Note: the PDK is modified. The flow below ran on IHP SG13G2 with a modified .lib file, in which the cells' delays, pin capacitances and power were randomly rescaled. The results are therefore not those of the original IHP SG13G2. The other PDK files (.lef, .gds, wire RC) are unchanged.

--- src/rtl/wavegen_pkg.sv ---
// rtl/wavegen_pkg.sv - shared types and constants for the SPI waveform command receiver
package wavegen_pkg;

  localparam int         FRAME_BITS = 24;
  localparam logic [4:0] FRAME_CNT  = 5'(FRAME_BITS);
  localparam logic [3:0] RB_MARKER  = 4'hA;
  localparam logic [3:0] SEL_RESET  = 4'b0100;
  localparam logic [15:0] STEP_RESET = 16'h0100;

  typedef enum logic [3:0] {
    OP_NOP      = 4'h0,
    OP_SET_SEL  = 4'h1,
    OP_SET_STEP = 4'h2,
    OP_DEFAULTS = 4'hF
  } opcode_e;

  typedef enum logic [1:0] {
    ST_IDLE,
    ST_SHIFT,
    ST_COMMIT
  } state_e;

endpackage

--- src/rtl/sync2.sv ---
// rtl/sync2.sv - two-flop synchronizer with a parameterized reset value
module sync2 #(
  parameter logic RST_VAL = 1'b0
) (
  input  logic clk,
  input  logic rst_n,
  input  logic d,
  output logic q
);

  logic meta;

  always_ff @(posedge clk or negedge rst_n) begin
    if (!rst_n) begin
      meta <= RST_VAL;
      q    <= RST_VAL;
    end else begin
      meta <= d;
      q    <= meta;
    end
  end

endmodule

--- src/rtl/spi_wave_cmd_rx.sv ---
// rtl/spi_wave_cmd_rx.sv - SPI mode-0 command receiver driving waveform selector and step
// SPI_READBACK_EN: shift {A, selector, freq_step} out on miso during each frame.
module spi_wave_cmd_rx
  import wavegen_pkg::*;
(
  input  logic        clk,
  input  logic        rst_n,
  input  logic        sclk,
  input  logic        cs_n,
  input  logic        mosi,
  output logic        miso,
  output logic [3:0]  selector,
  output logic [15:0] freq_step,
  output logic        cfg_valid,
  output logic [3:0]  err_cnt
);

  logic sclk_s, cs_s, mosi_s;

  sync2 #(.RST_VAL(1'b0)) u_sync_sclk (.clk(clk), .rst_n(rst_n), .d(sclk), .q(sclk_s));
  sync2 #(.RST_VAL(1'b1)) u_sync_cs   (.clk(clk), .rst_n(rst_n), .d(cs_n), .q(cs_s));
  sync2 #(.RST_VAL(1'b0)) u_sync_mosi (.clk(clk), .rst_n(rst_n), .d(mosi), .q(mosi_s));

  logic       sclk_d, cs_d, armed;
  logic [1:0] settle;
  logic       sclk_rise, cs_fall, cs_rise;

  // armed needs a genuine cs_n high seen after the synchronizers flush, so a
  // frame already running when reset releases is never picked up mid-way.
  always_ff @(posedge clk or negedge rst_n) begin
    if (!rst_n) begin
      sclk_d <= 1'b0;
      cs_d   <= 1'b1;
      settle <= 2'b00;
      armed  <= 1'b0;
    end else begin
      sclk_d <= sclk_s;
      cs_d   <= cs_s;
      settle <= {settle[0], 1'b1};
      armed  <= armed | (settle[1] & cs_s);
    end
  end

  assign sclk_rise = sclk_s & ~sclk_d;
  assign cs_fall   = ~cs_s & cs_d;
  assign cs_rise   = cs_s & ~cs_d;

  state_e      state;
  logic [4:0]  bit_cnt, cnt_next;
  logic [23:0] rx_sr, rx_next;
  logic [3:0]  err_inc;

  // A sclk edge landing with the cs_n rise is folded in before decoding.
  always_comb begin
    cnt_next = bit_cnt;
    rx_next  = rx_sr;
    if (sclk_rise) begin
      rx_next = {rx_sr[22:0], mosi_s};
      if (bit_cnt != 5'd31) cnt_next = bit_cnt + 5'd1;
    end
  end

  assign err_inc = (err_cnt == 4'hF) ? err_cnt : err_cnt + 4'd1;

  // Decode happens on entry to COMMIT so the committed values and cfg_valid
  // are all visible during the COMMIT cycle itself.
  always_ff @(posedge clk or negedge rst_n) begin
    if (!rst_n) begin
      state     <= ST_IDLE;
      bit_cnt   <= 5'd0;
      rx_sr     <= 24'd0;
      selector  <= SEL_RESET;
      freq_step <= STEP_RESET;
      cfg_valid <= 1'b0;
      err_cnt   <= 4'd0;
    end else begin
      cfg_valid <= 1'b0;
      case (state)
        ST_IDLE: begin
          if (armed && cs_fall) begin
            bit_cnt <= 5'd0;
            state   <= ST_SHIFT;
          end
        end
        ST_SHIFT: begin
          bit_cnt <= cnt_next;
          rx_sr   <= rx_next;
          if (cs_rise) begin
            state <= ST_COMMIT;
            if (cnt_next != FRAME_CNT) begin
              err_cnt <= err_inc;
            end else begin
              case (opcode_e'(rx_next[23:20]))
                OP_NOP: ;
                OP_SET_SEL: begin
                  selector  <= rx_next[3:0];
                  cfg_valid <= 1'b1;
                end
                OP_SET_STEP: begin
                  freq_step <= rx_next[15:0];
                  cfg_valid <= 1'b1;
                end
                OP_DEFAULTS: begin
                  selector  <= SEL_RESET;
                  freq_step <= STEP_RESET;
                  cfg_valid <= 1'b1;
                end
                default: err_cnt <= err_inc;
              endcase
            end
          end
        end
        ST_COMMIT: state <= ST_IDLE;
        default:   state <= ST_IDLE;
      endcase
    end
  end

`ifdef SPI_READBACK_EN
  logic [23:0] tx_sr;
  logic        sclk_fall;

  assign sclk_fall = ~sclk_s & sclk_d;

  always_ff @(posedge clk or negedge rst_n) begin
    if (!rst_n) begin
      tx_sr <= 24'd0;
    end else if (state == ST_IDLE && armed && cs_fall) begin
      tx_sr <= {RB_MARKER, selector, freq_step};
    end else if (state == ST_SHIFT && sclk_fall) begin
      tx_sr <= {tx_sr[22:0], 1'b0};
    end
  end

  assign miso = tx_sr[23];
`else
  assign miso = 1'b0;
`endif

endmodule

--- config.mk ---
export PLATFORM = ihp-sg13g2
export DESIGN_NAME = spi_wave_cmd_rx
export DESIGN_NICKNAME = d
export VERILOG_FILES = /design/src/rtl/wavegen_pkg.sv /design/src/rtl/sync2.sv /design/src/rtl/spi_wave_cmd_rx.sv
export SDC_FILE = /design/constraint.sdc
export NUM_CORES = 1
export LEC_CHECK = 0
export BUFFER_PORTS_ARGS = -buffer_cell sg13g2_buf_1
export CAP_MARGIN = 20
export CORE_ASPECT_RATIO = 1.4
export CORE_MARGIN = 20
export CORE_UTILIZATION = 36
export DETAILED_ROUTE_END_ITERATION = 6
export GPL_TIMING_DRIVEN = 0
export HOLD_SLACK_MARGIN = 0.05
export LIB_FILES = /design/modified/sg13g2_stdcell_typ_1p20V_25C.lib
export PLACE_DENSITY = 0.61
export SKIP_CTS_REPAIR_TIMING = 1
export SYNTH_ARGS = -nofsm -noshare
export SYNTH_HDL_FRONTEND = slang
export SYNTH_SLANG_ARGS = --single-unit
--- constraint.sdc ---
create_clock -name clk -period 2.4 [get_ports clk]
set_input_delay 0.12 -clock clk [delete_from_list [all_inputs] [get_ports clk]]
set_output_delay 0.12 -clock clk [all_outputs]
set_load 0.01 [all_outputs]
--- ihp-sg13g2_excerpts/config.mk ---
# Excerpt of ihp-sg13g2/config.mk
# The design's config.mk overrides what is set with ?=.
export DONT_USE_CELLS += \
sg13g2_lgcp_1 \
sg13g2_sighold \
sg13g2_slgcp_1 \
sg13g2_dfrbp_2
export MIN_ROUTING_LAYER    ?= Metal2
export MAX_ROUTING_LAYER    ?= Metal5
--- ihp-sg13g2_excerpts/tech.lef ---
# Excerpt of ihp-sg13g2/lef/sg13g2_tech.lef
LAYER Metal1
  TYPE ROUTING ;
  DIRECTION HORIZONTAL ;
  PITCH 0.42 ;
  WIDTH 0.16 ;
END Metal1
LAYER Metal2
  TYPE ROUTING ;
  DIRECTION VERTICAL ;
  PITCH 0.48 ;
  WIDTH 0.20 ;
END Metal2
LAYER Metal3
  TYPE ROUTING ;
  DIRECTION HORIZONTAL ;
  PITCH 0.42 ;
  WIDTH 0.20 ;
END Metal3
LAYER Metal4
  TYPE ROUTING ;
  DIRECTION VERTICAL ;
  PITCH 0.48 ;
  WIDTH 0.20 ;
END Metal4
LAYER Metal5
  TYPE ROUTING ;
  DIRECTION HORIZONTAL ;
  PITCH 0.42 ;
  WIDTH 0.20 ;
END Metal5
# Excerpt of ihp-sg13g2/lef/sg13g2_stdcell.lef
SITE CoreSite
  CLASS CORE ;
  SIZE 0.48 BY 3.78 ;
END CoreSite
--- ihp-sg13g2_excerpts/setRC.tcl ---
# Excerpt of ihp-sg13g2/setRC.tcl
# Resistance in kohm and capacitance in pF, per um of wire. Final timing uses extracted values instead.
set_layer_rc -layer Metal2 -resistance 2.53519E-03 -capacitance 1.69121E-04
set_layer_rc -layer Metal3 -resistance 1.54329E-03 -capacitance 1.82832E-04
set_layer_rc -layer Metal4 -resistance 6.31424E-04 -capacitance 1.66454E-04
set_layer_rc -layer Metal5 -resistance 6.84051E-04 -capacitance 8.57431E-05
set_wire_rc -signal -resistance 2.07259E-03 -capacitance 1.73072E-04
set_wire_rc -clock -resistance 2.48603E-03 -capacitance 1.44812E-04
--- ihp-sg13g2_excerpts/modified/cells.lib ---
/* modified .lib: these are not the original PDK's values */
/* An excerpt, not the whole library; the values are the modified ones that the flow read. It holds,
   for a selection of cell families, the type with the most instances after synthesis of run 1. Some
   cells of the worst setup path after synthesis of run 1 are included. Some of that path's arcs
   have their delay table, with only the index points near the path's slews and loads. Where several
   tables fit an arc's edges, the slowest sets its delay; tables that set no delay on this path are
   left out. The other tables are samples, cut to their first index points. Everything else is left
   out. */
/* /design/modified/sg13g2_stdcell_typ_1p20V_25C.lib (modified) */
library (sg13g2_stdcell_typ_1p20V_25C) {
  delay_model : table_lookup;
  capacitive_load_unit (1,pf);
  leakage_power_unit : "1pW";
  time_unit : "1ns";
  voltage_unit : "1V";
  input_threshold_pct_fall : 50;
  input_threshold_pct_rise : 50;
  nom_voltage : 1.2;
  output_threshold_pct_fall : 50;
  output_threshold_pct_rise : 50;
  slew_lower_threshold_pct_fall : 20;
  slew_lower_threshold_pct_rise : 20;
  slew_upper_threshold_pct_fall : 80;
  slew_upper_threshold_pct_rise : 80;
  power_lut_template (POWER_7x7ds1) {
    variable_1 : input_transition_time;
    variable_2 : total_output_net_capacitance;
  }
  lu_table_template (TIMING_DELAY_7x7ds1) {
    variable_1 : input_net_transition;
    variable_2 : total_output_net_capacitance;
  }
  power_lut_template (passive_POWER_7x1ds1) {
    variable_1 : input_transition_time;
  }
  cell (sg13g2_a21oi_1) {
    area : 9.072;
    cell_leakage_power : 38.9222;
    pin (Y) {
      direction : "output";
      function : "!((A1*A2)+B1)";
      timing () {
        related_pin : "B1";
        timing_sense : negative_unate;
        timing_type : combinational;
        when : "(A1 * !A2)";
        cell_rise (TIMING_DELAY_7x7ds1) {
          index_1 ("0.0186, 0.0966");
          index_2 ("0.001, 0.0234");
          values ( \
            "0.0415967, 0.167209", \
            "0.0671857, 0.200332" \
          );
        }
      }
    }
    pin (A1) {
      direction : "input";
      capacitance : 0.00322489;
    }
    pin (A2) {
      direction : "input";
      capacitance : 0.00326295;
    }
    pin (B1) {
      direction : "input";
      capacitance : 0.00307977;
    }
  }
  cell (sg13g2_and2_1) {
    area : 9.072;
    cell_leakage_power : 46.7874;
    pin (X) {
      direction : "output";
      function : "(A*B)";
      timing () {
        related_pin : "A";
        timing_sense : positive_unate;
        timing_type : combinational;
        cell_rise (TIMING_DELAY_7x7ds1) {
          index_1 ("0.0186, 0.0966, 0.174");
          index_2 ("0.001, 0.0234");
          values ( \
            "0.0477342, 0.097259", \
            "0.0709108, 0.121136", \
            "0.0861199, 0.13694" \
          );
        }
      }
    }
    pin (A) {
      direction : "input";
      capacitance : 0.00300022;
    }
    pin (B) {
      direction : "input";
      capacitance : 0.00299262;
    }
  }
  cell (sg13g2_buf_1) {
    area : 7.2576;
    cell_leakage_power : 59.5712;
    pin (X) {
      direction : "output";
      function : "A";
      timing () {
        related_pin : "A";
        timing_sense : positive_unate;
        timing_type : combinational;
        cell_rise (TIMING_DELAY_7x7ds1) {
          index_1 ("0.0186, 0.0966");
          index_2 ("0.001, 0.0234");
          values ( \
            "0.0462218, 0.107243", \
            "0.0771661, 0.138782" \
          );
        }
      }
    }
    pin (A) {
      direction : "input";
      capacitance : 0.00215022;
    }
  }
  cell (sg13g2_dfrbpq_1) {
    area : 48.9888;
    cell_leakage_power : 219.522;
    pin (Q) {
      direction : "output";
      function : "IQ";
      timing () {
        related_pin : "CLK";
        timing_sense : non_unate;
        timing_type : rising_edge;
        cell_rise (TIMING_DELAY_7x7ds1) {
          index_1 ("0.0186, 0.0966");
          index_2 ("0.001, 0.0234, 0.039");
          values ( \
            "0.131302, 0.186107, 0.222492", \
            "0.162862, 0.21815, 0.254633" \
          );
        }
      }
    }
    pin (CLK) {
      direction : "input";
      capacitance : 0.00276968;
      internal_power () {
        rise_power (passive_POWER_7x1ds1) {
          index_1 ("0.0186, 0.0966, 0.174");
          values ( \
            "0.0123724, 0.0119398, 0.0119693" \
          );
        }
      }
    }
    pin (D) {
      direction : "input";
      capacitance : 0.00141962;
    }
    pin (RESET_B) {
      direction : "input";
      capacitance : 0.00508666;
    }
    ff (IQ,IQN) {
      clear : "RESET_B'";
      clocked_on : "CLK";
      next_state : "D";
    }
  }
  cell (sg13g2_inv_1) {
    area : 5.4432;
    cell_leakage_power : 24.5712;
    pin (Y) {
      direction : "output";
      function : "!(A)";
      timing () {
        related_pin : "A";
        timing_sense : negative_unate;
        timing_type : combinational;
        cell_rise (TIMING_DELAY_7x7ds1) {
          index_1 ("0.0186, 0.0966, 0.174");
          index_2 ("0.001, 0.0234, 0.039");
          values ( \
            "0.0193308, 0.0798031, 0.120449", \
            "0.0374434, 0.119736, 0.162001", \
            "0.0464917, 0.151368, 0.198563" \
          );
        }
      }
    }
    pin (A) {
      direction : "input";
      capacitance : 0.00283878;
    }
  }
  cell (sg13g2_mux2_1) {
    area : 18.144;
    cell_leakage_power : 160.12;
    pin (X) {
      direction : "output";
      function : "(!S*A0)+(S*A1)";
      timing () {
        related_pin : "S";
        timing_sense : negative_unate;
        timing_type : combinational;
        when : "(A0 * !A1)";
        cell_fall (TIMING_DELAY_7x7ds1) {
          index_1 ("0.0966, 0.174");
          index_2 ("0.001, 0.0234");
          values ( \
            "0.177152, 0.245137", \
            "0.199064, 0.266928" \
          );
        }
      }
      internal_power () {
        related_pin : "S";
        rise_power (POWER_7x7ds1) {
          index_1 ("0.0186, 0.0966");
          index_2 ("0.001, 0.0234, 0.039");
          values ( \
            "0.00889523, 0.00926822, 0.00929517", \
            "0.00880572, 0.0091598, 0.00921703" \
          );
        }
      }
    }
    pin (A0) {
      direction : "input";
      capacitance : 0.0025303;
    }
    pin (A1) {
      direction : "input";
      capacitance : 0.002625;
    }
    pin (S) {
      direction : "input";
      capacitance : 0.00459578;
    }
  }
  cell (sg13g2_nand2_1) {
    area : 7.2576;
    cell_leakage_power : 58.4968;
    pin (Y) {
      direction : "output";
      function : "!(A*B)";
      internal_power () {
        related_pin : "B";
        rise_power (POWER_7x7ds1) {
          index_1 ("0.0186, 0.0966, 0.174");
          index_2 ("0.001, 0.0234, 0.039");
          values ( \
            "0.00189897, 0.0020426, 0.00201857", \
            "0.00175046, 0.00191008, 0.00191514", \
            "0.00186371, 0.00185004, 0.00188617" \
          );
        }
      }
    }
    pin (A) {
      direction : "input";
      capacitance : 0.00305909;
    }
    pin (B) {
      direction : "input";
      capacitance : 0.00315681;
    }
  }
  cell (sg13g2_nand3_1) {
    area : 9.072;
    pin (Y) {
      direction : "output";
      function : "!(A*B*C)";
      timing () {
        related_pin : "A";
        timing_sense : negative_unate;
        timing_type : combinational;
        cell_fall (TIMING_DELAY_7x7ds1) {
          index_1 ("0.0186, 0.0966");
          index_2 ("0.001, 0.0234, 0.039");
          values ( \
            "0.0369009, 0.151404, 0.229577", \
            "0.0583133, 0.182348, 0.260966" \
          );
        }
      }
    }
    pin (A) {
      direction : "input";
      capacitance : 0.00305256;
    }
    pin (B) {
      direction : "input";
      capacitance : 0.00319006;
    }
    pin (C) {
      direction : "input";
      capacitance : 0.00315792;
    }
  }
  cell (sg13g2_nor2_1) {
    area : 7.2576;
    cell_leakage_power : 28.194;
    pin (Y) {
      direction : "output";
      function : "!(A+B)";
    }
    pin (A) {
      direction : "input";
      capacitance : 0.00386166;
    }
    pin (B) {
      direction : "input";
      capacitance : 0.00370721;
    }
  }
  cell (sg13g2_nor3_1) {
    area : 9.072;
    pin (Y) {
      direction : "output";
      function : "!(A+B+C)";
      timing () {
        related_pin : "C";
        timing_sense : negative_unate;
        timing_type : combinational;
        cell_rise (TIMING_DELAY_7x7ds1) {
          index_1 ("0.0966, 0.174, 0.3294");
          index_2 ("0.001, 0.0234");
          values ( \
            "0.054351, 0.194018", \
            "0.0655504, 0.21464", \
            "0.0812124, 0.255313" \
          );
        }
      }
    }
    pin (A) {
      direction : "input";
      capacitance : 0.00382394;
    }
    pin (B) {
      direction : "input";
      capacitance : 0.00383827;
    }
    pin (C) {
      direction : "input";
      capacitance : 0.00368143;
    }
  }
  cell (sg13g2_o21ai_1) {
    area : 9.072;
    cell_leakage_power : 51.9224;
    pin (Y) {
      direction : "output";
      function : "!((A1+A2)*B1)";
      timing () {
        related_pin : "A1";
        timing_sense : negative_unate;
        timing_type : combinational;
        cell_fall (TIMING_DELAY_7x7ds1) {
          index_1 ("0.0186, 0.0966");
          index_2 ("0.001, 0.0234");
          values ( \
            "0.034757, 0.106038", \
            "0.0549092, 0.132416" \
          );
        }
      }
    }
    pin (A1) {
      direction : "input";
      capacitance : 0.00428187;
    }
    pin (A2) {
      direction : "input";
      capacitance : 0.00424256;
    }
    pin (B1) {
      direction : "input";
      capacitance : 0.00407623;
    }
  }
  cell (sg13g2_or2_1) {
    area : 9.072;
    cell_leakage_power : 58.5964;
    pin (X) {
      direction : "output";
      function : "(A+B)";
      timing () {
        related_pin : "B";
        timing_sense : positive_unate;
        timing_type : combinational;
        cell_fall (TIMING_DELAY_7x7ds1) {
          index_1 ("0.0186, 0.0966");
          index_2 ("0.001, 0.0234, 0.039");
          values ( \
            "0.0524699, 0.091985, 0.113857", \
            "0.071966, 0.112009, 0.134079" \
          );
        }
      }
    }
    pin (A) {
      direction : "input";
      capacitance : 0.00274031;
    }
    pin (B) {
      direction : "input";
      capacitance : 0.0025498;
    }
  }
  cell (sg13g2_tiehi) {
    area : 7.2576;
    cell_leakage_power : 31.9364;
    pin (L_HI) {
      direction : "output";
      function : "1";
    }
  }
}
(results with the modified .lib)
# Word-level counts from Yosys, hierarchy flattened
# Cells that the tools add are included.
# op_classes
add_sub_neg	2
eq_ne	10
n_mux	17
bitwise_logic	9
reduce_logical	14
# op_table
op	count
$pmux 16 s2	1
$mux 24	1
$mux 5	3
$mux 4	3
$ne 5x5->1 const B	2
$pmux 5 s2	1
$eq 4x4->1 const B	2
$pmux 4 s2	1
$reduce_and 4->1	2
$reduce_and 2->1	3
$reduce_bool 2->1	3
$add 5x1->5 const B	1
$add 4x1->4 const B	1
$and 1x1->1	4
$eq 4x1->1 const B	1
$eq 4x2->1 const B	1
$logic_not 4->1	1
$mux 1	4
$mux 2	2
$ne 2x2->1 const B	2
$not 1->1	4
$pmux 2 s2	1
$reduce_or 4->1	1
$reduce_and 3->1	1
6 further kinds	6
# word_totals
ff_bits	67
in_bits	5
output_inout_bits	26
elab_cells	70

# Logic depth before layout (Yosys ltp)
# Gate-level depths: netlist of run 1.
# depth
word_depth	9
depth_mapped	9
mapped_depth_nobuf	6

# By module
# A second synthesis of run 1 with hierarchy kept.
# unflattened
cells_unflattened	282
hier_area_um2	5626.5
# by_module_without_submodules
module	n_inst	cells_each	area_per_inst_um2	seq_area_each_um2
spi_wave_cmd_rx	1	274	5318.0	2988.3
sync2 at u_sync_mosi ...	2	2	98.0	98.0
sync2 at u_sync_cs	1	4	112.5	98.0

# Least setup slack after synthesis of run 1
# Ideal clock, no wire load.
# synth_path
path_kind	register to register
startpoint	register bit_cnt[0]
endpoint	register selector[2]
setup_time_ns	0.103
arrival_ns	0.877
required_time_ns	2.297
path_slack_ns	1.420
stages_incl_launch_ff	7
n_path_buf	0
synth_period_minus_slack_ns	0.980
cell_sequence	dfrbpq_1 -> nand3_1 -> nor3_1 -> o21ai_1 -> or2_1 -> a21oi_1 -> mux2_1
# synth_between
elab_chain_len	6
word_cells_on_any_way	7
cone_classes	add/sub: 1; eq/ne: 2; mux: 2; bitwise: 1; reduce/logical: 1
# synth_rtl
element	line	text
start, declared	spi_wave_cmd_rx.sv:49	logic [4:0] bit_cnt, cnt_next;
start signal, assigned	spi_wave_cmd_rx.sv:86	bit_cnt <= cnt_next;
$add 5x1->5 / $ne 5x5->1 (equally long branches)	spi_wave_cmd_rx.sv:59	if (bit_cnt != 5'd31) cnt_next = bit_cnt + 5'd1;
$mux 5	spi_wave_cmd_rx.sv:59	
$mux 5 (*)	spi_wave_cmd_rx.sv:57	if (sclk_rise) begin
$ne 5x5->1 (*)	spi_wave_cmd_rx.sv:90	if (cnt_next != FRAME_CNT) begin
$not 1->1 (no line) (*)	-	
$reduce_and 4->1 (no line) (*)	-	
end signal, assigned	spi_wave_cmd_rx.sv:96	selector <= rx_next[3:0];
end, declared	spi_wave_cmd_rx.sv:12	output logic [3:0] selector,
# Mark *: on every way between the ends. The rest lies on a longest branch, timed or not.
# A chain may end at the register's enable or synchronous reset.

# Worst setup path after layout of run 1
# layout_path
startpoint	register u_sync_sclk.q
endpoint	register freq_step[15]
# layout_between
elab_chain_len	5
word_cells_on_any_way	10
cone_classes	eq/ne: 3; mux: 3; bitwise: 2; reduce/logical: 2
# layout_rtl
element	line	text
start, declared	sync2.sv:8	output logic q
start signal, assigned	sync2.sv:19	q <= meta;
$and 1x1->1 (*)	spi_wave_cmd_rx.sv:44	assign sclk_rise = sclk_s & ~sclk_d;
$mux 24 / $mux 5 (equally long branches)	spi_wave_cmd_rx.sv:57	
$eq 4x4->1, or another cell as far along	spi_wave_cmd_rx.sv:93	case (opcode_e'(rx_next[23:20]))
$reduce_bool 2->1 (no line) / $not 1->1 (equally long branches)	-	
$reduce_and 4->1 (no line)	-	
end signal, assigned	spi_wave_cmd_rx.sv:100	freq_step <= rx_next[15:0];
end, declared	spi_wave_cmd_rx.sv:13	output logic [15:0] freq_step,
# Marks and branches as above.

# Cells and area after synthesis of run 1, for the excerpt's cell types
# synth_cells_by_type
cell	count	area_um2
dfrbpq_1	67	3282.2
mux2_1	45	816.5
nand2_1	38	275.8
o21ai_1	23	208.7
nand3_1	14	127.0
nor2_1	12	87.1
inv_1	10	54.4
buf_1	8	58.1
a21oi_1	7	63.5
nor3_1	7	63.5
and2_1	5	45.4
or2_1	3	27.2
tiehi	1	7.3
types not in the excerpt (15)	31	391.9
all cells	271	5508.5

# Worst setup path after synthesis of run 1, arc by arc
# Ideal clock, no wire load.
# synth_path_start
path_kind	register to register
launch_clock_arrival_ns	0.0000
# synth_arcs
cell	arc	edge_in_out	in_slew_ns	output_load_pF	cell_delay_ns	t_out_ns
dfrbpq_1	CLK to Q	rise to rise	0.0000	0.0208	0.1722	0.1722
nand3_1	A to Y	rise to fall	0.0783	0.0145	0.1267	0.2989
nor3_1	C to Y	fall to rise	0.1228	0.0044	0.0798	0.3787
o21ai_1	A1 to Y	rise to fall	0.0743	0.0111	0.0833	0.4620
or2_1	B to X	fall to fall	0.0656	0.0066	0.0742	0.5362
a21oi_1	B1 to Y	fall to rise	0.0244	0.0186	0.1424	0.6786
mux2_1	S to X	rise to fall	0.1678	0.0014	0.1986	0.8772
# synth_capture
arrival_ns	0.8772
required_time_ns	2.2974
path_slack_ns	1.4202

(results with the modified .lib)
==> metrics.cfg, run 1 <==
[run_status]
status=complete, but fails checks
violations=fanout limit

[finish]
stdcell_count=357
diodes=0
area_growth_pct=22.8
final_layout_size_suffix_gt1_share_pct=7.56
final_core_util_pct=45.2
nets=351

[power]
leakagePower_nw=303
power_frac_clock_pct=34.9
switchingPower_w=0.000565
total_power_w=0.00330
max-vdd-ir-drop_mv=3.18
pwr-share-comb_pct=6.6
power_density_nw_per_um2=487
internal-power_w=0.00273
p_seq_share_pct=58.5
swShare_pct=17.1

[worst_setup_path]
slowest_stage=buf_1
critPathMaxStageDelay_ns=0.18
cp.arrival_ns=1.68
r2r-start=u_sync_sclk.q
r2r_slack_ns=0.87
endpoint_kind=register
worstPathRequired_ns=2.55
critPathTopFamily=buffers and inverters
worst-path-stages=12
r2r_end=freq_step[15]
cp_max_fo=8
cp-start-kind=register
ff2ff_path_depth=12
crit_path_frequent_cell=buf_1
crit_buf_inv=6
crit_chain=nor2b_1 -> buf_2 -> buf_1 -> nor2_1 -> a221oi_1 -> or4_1 -> buf_8 -> buf_1 -> buf_8 -> buf_1 -> nand2_1 -> o21ai_1
path_class=reg2reg

[sta]
tns_ns=0
max_freq_mhz=654
slew_violations=0
fin_crit_ns=1.53
timing.final.crit_share_pct=63.7
worst_slew_pin_slew_ns=0.269
drv_fanout=1
hold_viol=0
fin_skew_ns=0.00947
grt_setup_unrepaired=no
slew_headroom_pct=89.3
finalSetupViolCount=0

[drt]
wl_metal4_um=190
wl_metal3_mm=3.35
drt-total-wl_mm=8.68
wl_metal2_mm=5.14
vias=2101
firstDrtPassIters=4
ant_nets=0
drt_iter0_markers=148
vias_per_cell=5.89
drc=0
wl_per_cell_um=24.3

[yosys]
synth_seq_cells=67
synth_seq_area_share_pct=59.6
syn_area_per_cell_um2=20.3
yosys_warnings=1
syn_nets=276
ys.flop_type=dfrbpq_1
synthCells=271
synth_cell_type_count=28
netlist_area_um2=5510

[clock_network]
root_buffer=buf_8
cts_buffers=17
htreeDepth=4
cts_tree=built
clock_latency_ns=0.27
clock_path_buffers=2
clock-sinks=67
clk_pin_slew_worst_paths_ns=0.02

[floorplanning]
tap_cells=0
rows=38
die_area_um2=26900
die-width_um=145
io_pins=31
start_util_pct=36.8
core_area_um2=15000
die_h_um=186

[grt]
gr-usage-all-layers_pct=4.90
grt_pass1_wl_mm=14.5
overflow=0
grt_pass1_vias=2241
antenna_found_initial=0
grt_max_degree=17

[placed_design]
globalplace.congestion=0.491
dpl.hpwl_mm=6.65
placed_cells_incl_taps=324
port_buffers=29

[min_path]
min_path_type=in2async

[run]
max-cap-violations=0

==> cells in the mapped netlist (2+ instances only) <==
cell,instances,area [um2]
buf_2,3,27.2
or2_1,3,27.2
nor2b_1,5,45.4
nor3_1,7,63.5
nor2_1,12,87.1
nand3b_1,3,38.1
nand2b_1,2,18.1
a21o_1,3,38.1
nand2_1,38,276
o21ai_1,23,209
and2_1,5,45.4
mux2_1,45,816
buf_1,8,58.1
nand3_1,14,127
a221oi_1,2,29.0
inv_1,10,54.4
dfrbpq_1,67,3280
a21oi_1,7,63.5
nor4_1,3,32.7
buf_8,3,70.8
==> worst register-to-register path, stage by stage (launching register included) <==
cell      delay (ns)
dfrbpq_1        0.16
nor2b_1         0.10
buf_2           0.11
buf_1           0.17
nor2_1          0.06
a221oi_1        0.13
or4_1           0.07
buf_8           0.06
buf_1           0.18
buf_8           0.12
buf_1           0.15
nand2_1         0.08
o21ai_1         0.03
==> stage by stage <==
step / setup slack [ns] / instance area [um2] / hold slack [ns]
floorplan: 1.42 / 5510 / 0.147
global placement: 0.605 / 5720 / 0.154
detailed placement: 0.866 / 5890 / 0.154
CTS: 0.862 / 6710 / -0.0898
global route: 0.727 / 6760 / 0.142
finish: 0.872 / 6760 / 0.129
==> placed cells by master (no fill, tap or decap) <==
cell type       n
or4_1           1
nand3b_1        3
inv_1          23
a221oi_1        2
nor2_1         12
nand2b_1        2
dfrbpq_1       67
a21o_1          3
and2_1          5
buf_2           3
mux2_2          1
nand3_1        14
buf_16         16
or2_1           3
nand2_1        38
mux2_1         45
tielo           1
a21oi_2         1
nor2b_1         5
tiehi           1
dlygate4sd3_1   3
nand2_2         1
o21ai_1        23
a22oi_1         1
a21oi_1         7
nand2b_2        1
buf_8           4
nor4_1          3
buf_1          61
nor3_1          7
==> worst max-delay path by stage <==
stage,from,endpoint
2_1_floorplan,bit_cnt[0],selector[2]
3_3_place_gp,rst_n,freq_step[13]
3_5_place_dp,u_sync_sclk.q,freq_step[15]
4_1_cts,u_sync_sclk.q,freq_step[15]
5_1_grt,u_sync_sclk.q,freq_step[15]
6_report,u_sync_sclk.q,freq_step[15]
==> state kept, by name, summed over array words and instances (netlist names) <==
name	flops
rx_sr	24
freq_step	16
bit_cnt	5
err_cnt	4
selector	4
settle	2
state	2
armed	1
cfg_valid	1
cs_d	1
sclk_d	1
u_sync_cs.meta	1
u_sync_cs.q	1
u_sync_mosi.meta	1
u_sync_mosi.q	1
u_sync_sclk.meta	1
u_sync_sclk.q	1
==> per-layer routing <==
metal   part of all wire [%]  vias up  global-route usage (%)
Metal1                     -     1149                       -
Metal2                    59      920                    13.7
Metal3                    39       32                    6.86
Metal4                   2.2        0                  0.0355
Metal5                     0        -                       0
==> kinds of logic after synthesis <==
| kind of cell | count (synthesis) | synth area share, % |
|---|---|---|
| AOI/OAI and AO/OA | 37 | 6.62 |
| buffers and inverters | 24 | 3.82 |
| DFF | 67 | 59.6 |
| muxes | 46 | 15.2 |
| other | 2 | 0.264 |
| and+or+nand+nor | 95 | 14.5 |
==> final cells by class <==
type                    instances  area (um2)
flip-flops and latches         67        3280
repair buffers                 56         434
fillers                       865        8200
clock buffers                  17         749
inverters                      10        54.4
clock inverters                13        70.8
plain buffers                  14         156
multi-input cells             178        2000
tie cells                       2        14.5
==> power by group through the flow <==
stage,sequential [W],combinational [W],clock [W]
floorplan,0.00193,0.000152,0
global placement,0.00194,0.000207,0
detailed placement,0.00194,0.000218,0
CTS,0.00193,0.000219,0.00118
global route,0.00194,0.000246,0.00122
finish,0.00193,0.000217,0.00115
Note: power is estimated with default switching activity, not from simulation.
==> run 2, diff against run 1 <==
==> constraint.sdc (replaced) <==
create_clock -name clk -period 1.5 [get_ports clk]
set_input_delay 0.075 -clock clk [delete_from_list [all_inputs] [get_ports clk]]
set_output_delay 0.075 -clock clk [all_outputs]
set_load 0.01 [all_outputs]
(results with the modified .lib)
==> run 2 against run 1 <==
Compared with the run above:
- the flow still finishes with violations (fanout limit)
- routed wire length barely moved
- critical endpoint is now freq_step[10]
- die area stayed put
- hold slack got worse by 0.045 ns
- setup slack got worse by 0.75 ns
- utilization about the same
- cell count unchanged
- first-iteration DRC count fell by 17%
- final area hardly changed
- sequential cell count is the same
- non-clock buffer count unchanged
- fmax rose by 11%
- combinational power up 60%
==> metrics.cfg, run 2 (synthesized netlist as in run 1, its figures left out) <==
[run_status]
status=complete, but fails checks
violations=fanout limit

[power]
max-vdd-ir-drop_mv=5.09  ; +60%
power_density_nw_per_um2=779  ; +60%
leakagePower_nw=303  ; about the same

[finish]
top_register=rx_sr
fin_area_um2=6770  ; about the same
final_cell_mix=dfrbpq_1 (67), buf_1 (58), mux2_1 (45), nand2_1 (38)
area_growth_pct=22.9  ; about the same
final_common_cell=dfrbpq_1
nets=351  ; unchanged
stdcell_count=357  ; unchanged
final_layout_size_suffix_gt1_share_pct=8.40  ; +0.84 points
diodes=0  ; unchanged
largest_reg_flops=24  ; unchanged
reg_top3=rx_sr (24), freq_step (16), bit_cnt (5)

[clock_network]
cts_tree=built
htreeDepth=4  ; unchanged
cts_buffers=17  ; unchanged
clock_path_buffers=2  ; unchanged
clock_latency_ns=0.27  ; about the same
clock-sinks=67  ; unchanged
root_buffer=buf_8
clk_pin_slew_worst_paths_ns=0.02  ; about the same

[drt]
drc=0  ; unchanged
drt-total-wl_mm=8.69  ; about the same
firstDrtPassIters=4  ; unchanged
drt_iter0_markers=123  ; -17%
vias=2098  ; -0.14%
wl_per_cell_um=24.3  ; about the same
ant_nets=0  ; unchanged
vias_per_cell=5.88  ; -0.14%
wl_metal4_um=249  ; +31%
wl_metal2_mm=5.09  ; -0.97%
wl_metal3_mm=3.35  ; unchanged

[floorplanning]
die_h_um=186  ; unchanged
rows=38  ; unchanged
tap_cells=0  ; unchanged
core_area_um2=15000  ; unchanged
start_util_pct=36.8  ; unchanged
io_pins=31  ; unchanged
die_area_um2=26900  ; unchanged
die-width_um=145  ; unchanged

[worst_setup_path]
slowest_stage=buf_1
crit_buf_inv=6  ; unchanged
ff2ff_path_depth=11  ; -1
cp.arrival_ns=1.53  ; -0.15 ns
crit_chain=nor2b_1 -> buf_2 -> buf_2 -> nor2_1 -> a221oi_1 -> or4_1 -> buf_8 -> buf_2 -> buf_8 -> buf_1 -> o21ai_1
r2r_slack_ns=0.12  ; -0.75 ns
r2r-start=u_sync_sclk.q
r2r_end=freq_step[10]
critPathMaxStageDelay_ns=0.17  ; about the same
crit_path_frequent_cell=buf_2
endpoint_kind=register
critPathTopFamily=buffers and inverters
cp_max_fo=8  ; unchanged
worstPathRequired_ns=1.66  ; -0.89 ns
cp-start-kind=register
path_class=reg2reg

[grt]
antenna_found_initial=0  ; unchanged
gr-usage-all-layers_pct=4.90  ; unchanged
grt_pass1_vias=2241  ; unchanged
overflow=0  ; unchanged
grt_max_degree=17  ; unchanged
grt_pass1_wl_mm=14.5  ; unchanged

[sta]
fin_crit_ns=1.38  ; -0.152 ns
hold_viol=0  ; unchanged
finalSetupViolCount=0  ; unchanged
slew_violations=0  ; unchanged
grt_setup_unrepaired=no
slew_headroom_pct=89.3  ; about the same
worst_slew_pin_slew_ns=0.268  ; -0.000761 ns
drv_fanout=1  ; unchanged
max_freq_mhz=727  ; +11%
fin_skew_ns=0.00961  ; +0.000133 ns
timing.final.crit_share_pct=91.7  ; +28 points

[placed_design]
dpl.hpwl_mm=6.65  ; unchanged
port_buffers=29  ; unchanged
globalplace.congestion=0.491  ; unchanged
placed_cells_incl_taps=324  ; unchanged
place_area_um2=5890  ; unchanged

[run]
max-cap-violations=0  ; unchanged

[min_path]
min_path_type=in2async

## run 2: metrics by stage
stage	util [%]	power, W	worst slack [ns]	TNS [ns]	hold slack, ns
after floorplan	-	0.00333	0.520	0	0.102
after detailed placement	39.4	0.00346	-0.0338	-0.230	0.149
after global placement	38.2	0.00344	-0.250	-15.79	0.151
after CTS	44.9	0.00532	-0.0379	-0.263	-0.135
final	45.2	0.00527	0.124	0	0.0839
after global routing	45.2	0.00545	0.00491	0	0.0967
## run 2: per-layer routing
| metal | track usage [%] | up-vias | part of all wire [%] |
|---|---|---|---|
| Metal3 | 6.86 | 34 | 39 |
| Metal1 | - | 1149 | - |
| Metal2 | 13.7 | 915 | 59 |
| Metal5 | 0 | - | 0 |
| Metal4 | 0.0355 | 0 | 2.9 |
## run 2: final cells by class
cell class / count / area (um2)
Fill cell: 863 / 8190
Sequential cell: 67 / 3280
Multi-Input combinational cell: 178 / 2000
Clock buffer: 17 / 749
Timing Repair Buffer: 56 / 439
Buffer: 14 / 156
Clock inverter: 13 / 70.8
Inverter: 10 / 54.4
Tie cell: 2 / 14.5
## run 2: how the worst max path moves through the flow
stage	start	cells past startpoint	endpoint
global placement	rst_n	1	freq_step[13]
detailed placement	u_sync_sclk.q	12	freq_step[15]
floorplan	bit_cnt[0]	6	selector[2]
CTS	u_sync_sclk.q	12	freq_step[15]
global route	u_sync_sclk.q	11	freq_step[15]
finish	u_sync_sclk.q	11	freq_step[10]
## run 2: where the power goes
group | internal [W] | switching, W
combinational | 0.000185 | 0.000162
sequential | 0.00297 | 0.000113
clock | 0.00121 | 0.000630
total | 0.00437 | 0.000905
==> run 3, diff against run 2 <==
--- a/config.mk
+++ b/config.mk
@@ -14,7 +14,6 @@
 export GPL_TIMING_DRIVEN = 0
 export HOLD_SLACK_MARGIN = 0.05
 export LIB_FILES = /design/modified/sg13g2_stdcell_typ_1p20V_25C.lib
-export PLACE_DENSITY = 0.61
 export SKIP_CTS_REPAIR_TIMING = 1
 export SYNTH_ARGS = -nofsm -noshare
 export SYNTH_HDL_FRONTEND = slang
==> constraint.sdc (replaced) <==
create_clock -name clk -period 1.3 [get_ports clk]
set_input_delay 0.065 -clock clk [delete_from_list [all_inputs] [get_ports clk]]
set_output_delay 0.065 -clock clk [all_outputs]
set_load 0.01 [all_outputs]
(results with the modified .lib)
==> run 3 against run 2 <==
Compared with the run above:
- the run still ends with fanout limit unresolved
- routed wire length fell by 0.94%
- first-iteration DRC count is 8.1% lower
- sequential cell count is the same
- largest cell class unchanged
==> metrics.cfg, run 3 (synthesized netlist as in run 1, its figures left out) <==
[drt]
drc=0  ; unchanged
drt_iter0_markers=113  ; -8.1%
firstDrtPassIters=4  ; unchanged
wl_per_cell_um=23.7  ; -2.6%
vias_per_cell=5.80  ; -1.3%
vias=2106  ; +0.38%
ant_nets=0  ; unchanged
drt-total-wl_mm=8.61  ; -0.94%

[worst_setup_path]
endpoint_kind=register
worstPathRequired_ns=1.46  ; -0.20 ns
slowest_stage=mux2_2
r2r_slack_ns=0.04  ; -0.08 ns
cp_max_fo=8  ; unchanged
crit_chain=nand2b_2 -> mux2_2 -> a221oi_1 -> or4_1 -> buf_8 -> buf_4 -> buf_8 -> buf_2 -> nand2_1 -> o21ai_1
critPathTopFamily=buffers and inverters
crit_buf_inv=4  ; -2
path_class=reg2reg
cp.arrival_ns=1.41  ; -0.12 ns
critPathMaxStageDelay_ns=0.21  ; +0.04 ns
crit_path_frequent_cell=buf_8
cp-start-kind=register

[clock_network]
clock-sinks=67  ; unchanged
cts_buffers=17  ; unchanged
htreeDepth=4  ; unchanged
clk_pin_slew_worst_paths_ns=0.02  ; about the same
clock_latency_ns=0.27  ; about the same
cts_tree=built
root_buffer=buf_8
clock_path_buffers=2  ; unchanged

[run_status]
violations=fanout limit
status=complete, but fails checks

[floorplanning]
die-width_um=145  ; unchanged
start_util_pct=36.8  ; unchanged
die_area_um2=26900  ; unchanged
rows=38  ; unchanged
core_area_um2=15000  ; unchanged
tap_cells=0  ; unchanged
io_pins=31  ; unchanged
die_h_um=186  ; unchanged

[finish]
fillers=877  ; +1.6%
diodes=0  ; unchanged
stdcell_count=363  ; +1.7%
area_growth_pct=24.0
reg_top3=rx_sr (24), freq_step (16), bit_cnt (5)
final_cell_mix=dfrbpq_1 (66), buf_1 (62), mux2_1 (45), nand2_1 (38)
largest_reg_flops=24  ; unchanged
final_common_cell=dfrbpq_1
nets=357  ; +1.7%
final_layout_size_suffix_gt1_share_pct=9.09  ; +0.69 points
seqCellArea_um2=3280  ; about the same
top_register=rx_sr
multi_input_area_um2=2000  ; unchanged

[sta]
finalSetupViolCount=0  ; unchanged
max_freq_mhz=796  ; +9.6%
hold_viol=0  ; unchanged
slew_violations=0  ; unchanged
slew_headroom_pct=90.0  ; +0.68 points
fin_skew_ns=0.0230  ; +0.0134 ns
worst_slew_pin_slew_ns=0.251  ; -0.0171 ns
grt_setup_unrepaired=no
tns_ns=0  ; unchanged
holdWs_ns=0.160  ; +0.0763 ns
fin_ws_ns=0.0445  ; -0.0799 ns
fin_crit_ns=1.26  ; -0.120 ns
drv_fanout=1  ; unchanged
timing.final.crit_share_pct=96.6  ; +4.9 points

[run]
max-cap-violations=0  ; unchanged

[power]
pwr-share-comb_pct=6.7  ; about the same
swShare_pct=17.1  ; -0.029 points
max-vdd-ir-drop_mv=7.31  ; +44%
leakagePower_nw=300  ; -0.91%
switchingPower_w=0.00104  ; +15%
p_seq_share_pct=58.5  ; about the same
power_density_nw_per_um2=891  ; +14%
internal-power_w=0.00504  ; +15%
power_frac_clock_pct=34.8  ; about the same

[grt]
grt_pass1_vias=2182  ; -2.6%
gr-usage-all-layers_pct=4.82  ; -0.075 points
grt_max_degree=17  ; unchanged
overflow=0  ; unchanged
antenna_found_initial=0  ; unchanged
grt_pass1_wl_mm=14.2  ; -2.6%

[min_path]
min_path_type=reg2reg

[placed_design]
port_buffers=29  ; unchanged
pre_cts_slack_ns=-0.230  ; -0.196 ns
globalplace.congestion=0.492  ; +0.33%
dpl.hpwl_mm=6.56  ; -1.4%
placed_cells_incl_taps=325  ; +0.31%

-- run 3: worst paths after layout --
check,to,startpoint,cells past startpoint
setup / recovery,freq_step[14],sclk_d,10
min in group asynchronous,bit_cnt[3],rst_n,3
max in group asynchronous,selector[3],rst_n,4
hold reg to reg,u_sync_cs.q,u_sync_cs.meta,0
setup reg to reg,freq_step[14],sclk_d,10
hold / removal,u_sync_cs.q,u_sync_cs.meta,0
-- run 3: through the flow --
step,instance area [um2],power [W],utilization [%]
final,6830,0.00609,45.7
after global routing,6830,0.00630,45.7
after detailed placement,5900,0.00399,39.4
after CTS,6720,0.00613,44.9
after global placement,5720,0.00397,38.2
after floorplan,5510,0.00384,-
-- run 3: power groups by stage --
| stage | registers [W] | clock network (W) | logic, W |
|---|---|---|---|
| 2_1_floorplan | 0.00356 | 0 | 0.000281 |
| 5_1_grt | 0.00358 | 0.00226 | 0.000461 |
| 4_1_cts | 0.00356 | 0.00216 | 0.000410 |
| 3_5_place_dp | 0.00358 | 0 | 0.000407 |
| 6_report | 0.00356 | 0.00212 | 0.000407 |
| 3_3_place_gp | 0.00358 | 0 | 0.000381 |
-- run 3: layout make-up --
cell class	instances	area share [%]
Clock inverter	13	1.04
Sequential cell	67	48.1
Multi-Input combinational cell	178	29.3
Buffer	14	2.28
Tie cell	2	0.212
Inverter	10	0.797
Timing Repair Buffer	62	7.36
Clock buffer	17	11.0
-- run 3: layer usage --
layer	global-route usage [%]	wire [um]	up-vias	part of all wire, %
Metal1	-	-	1162	-
Metal2	13.9	5240	915	61
Metal3	6.50	3270	29	38
Metal4	0	96	0	1.1
Metal5	0	0	-	0
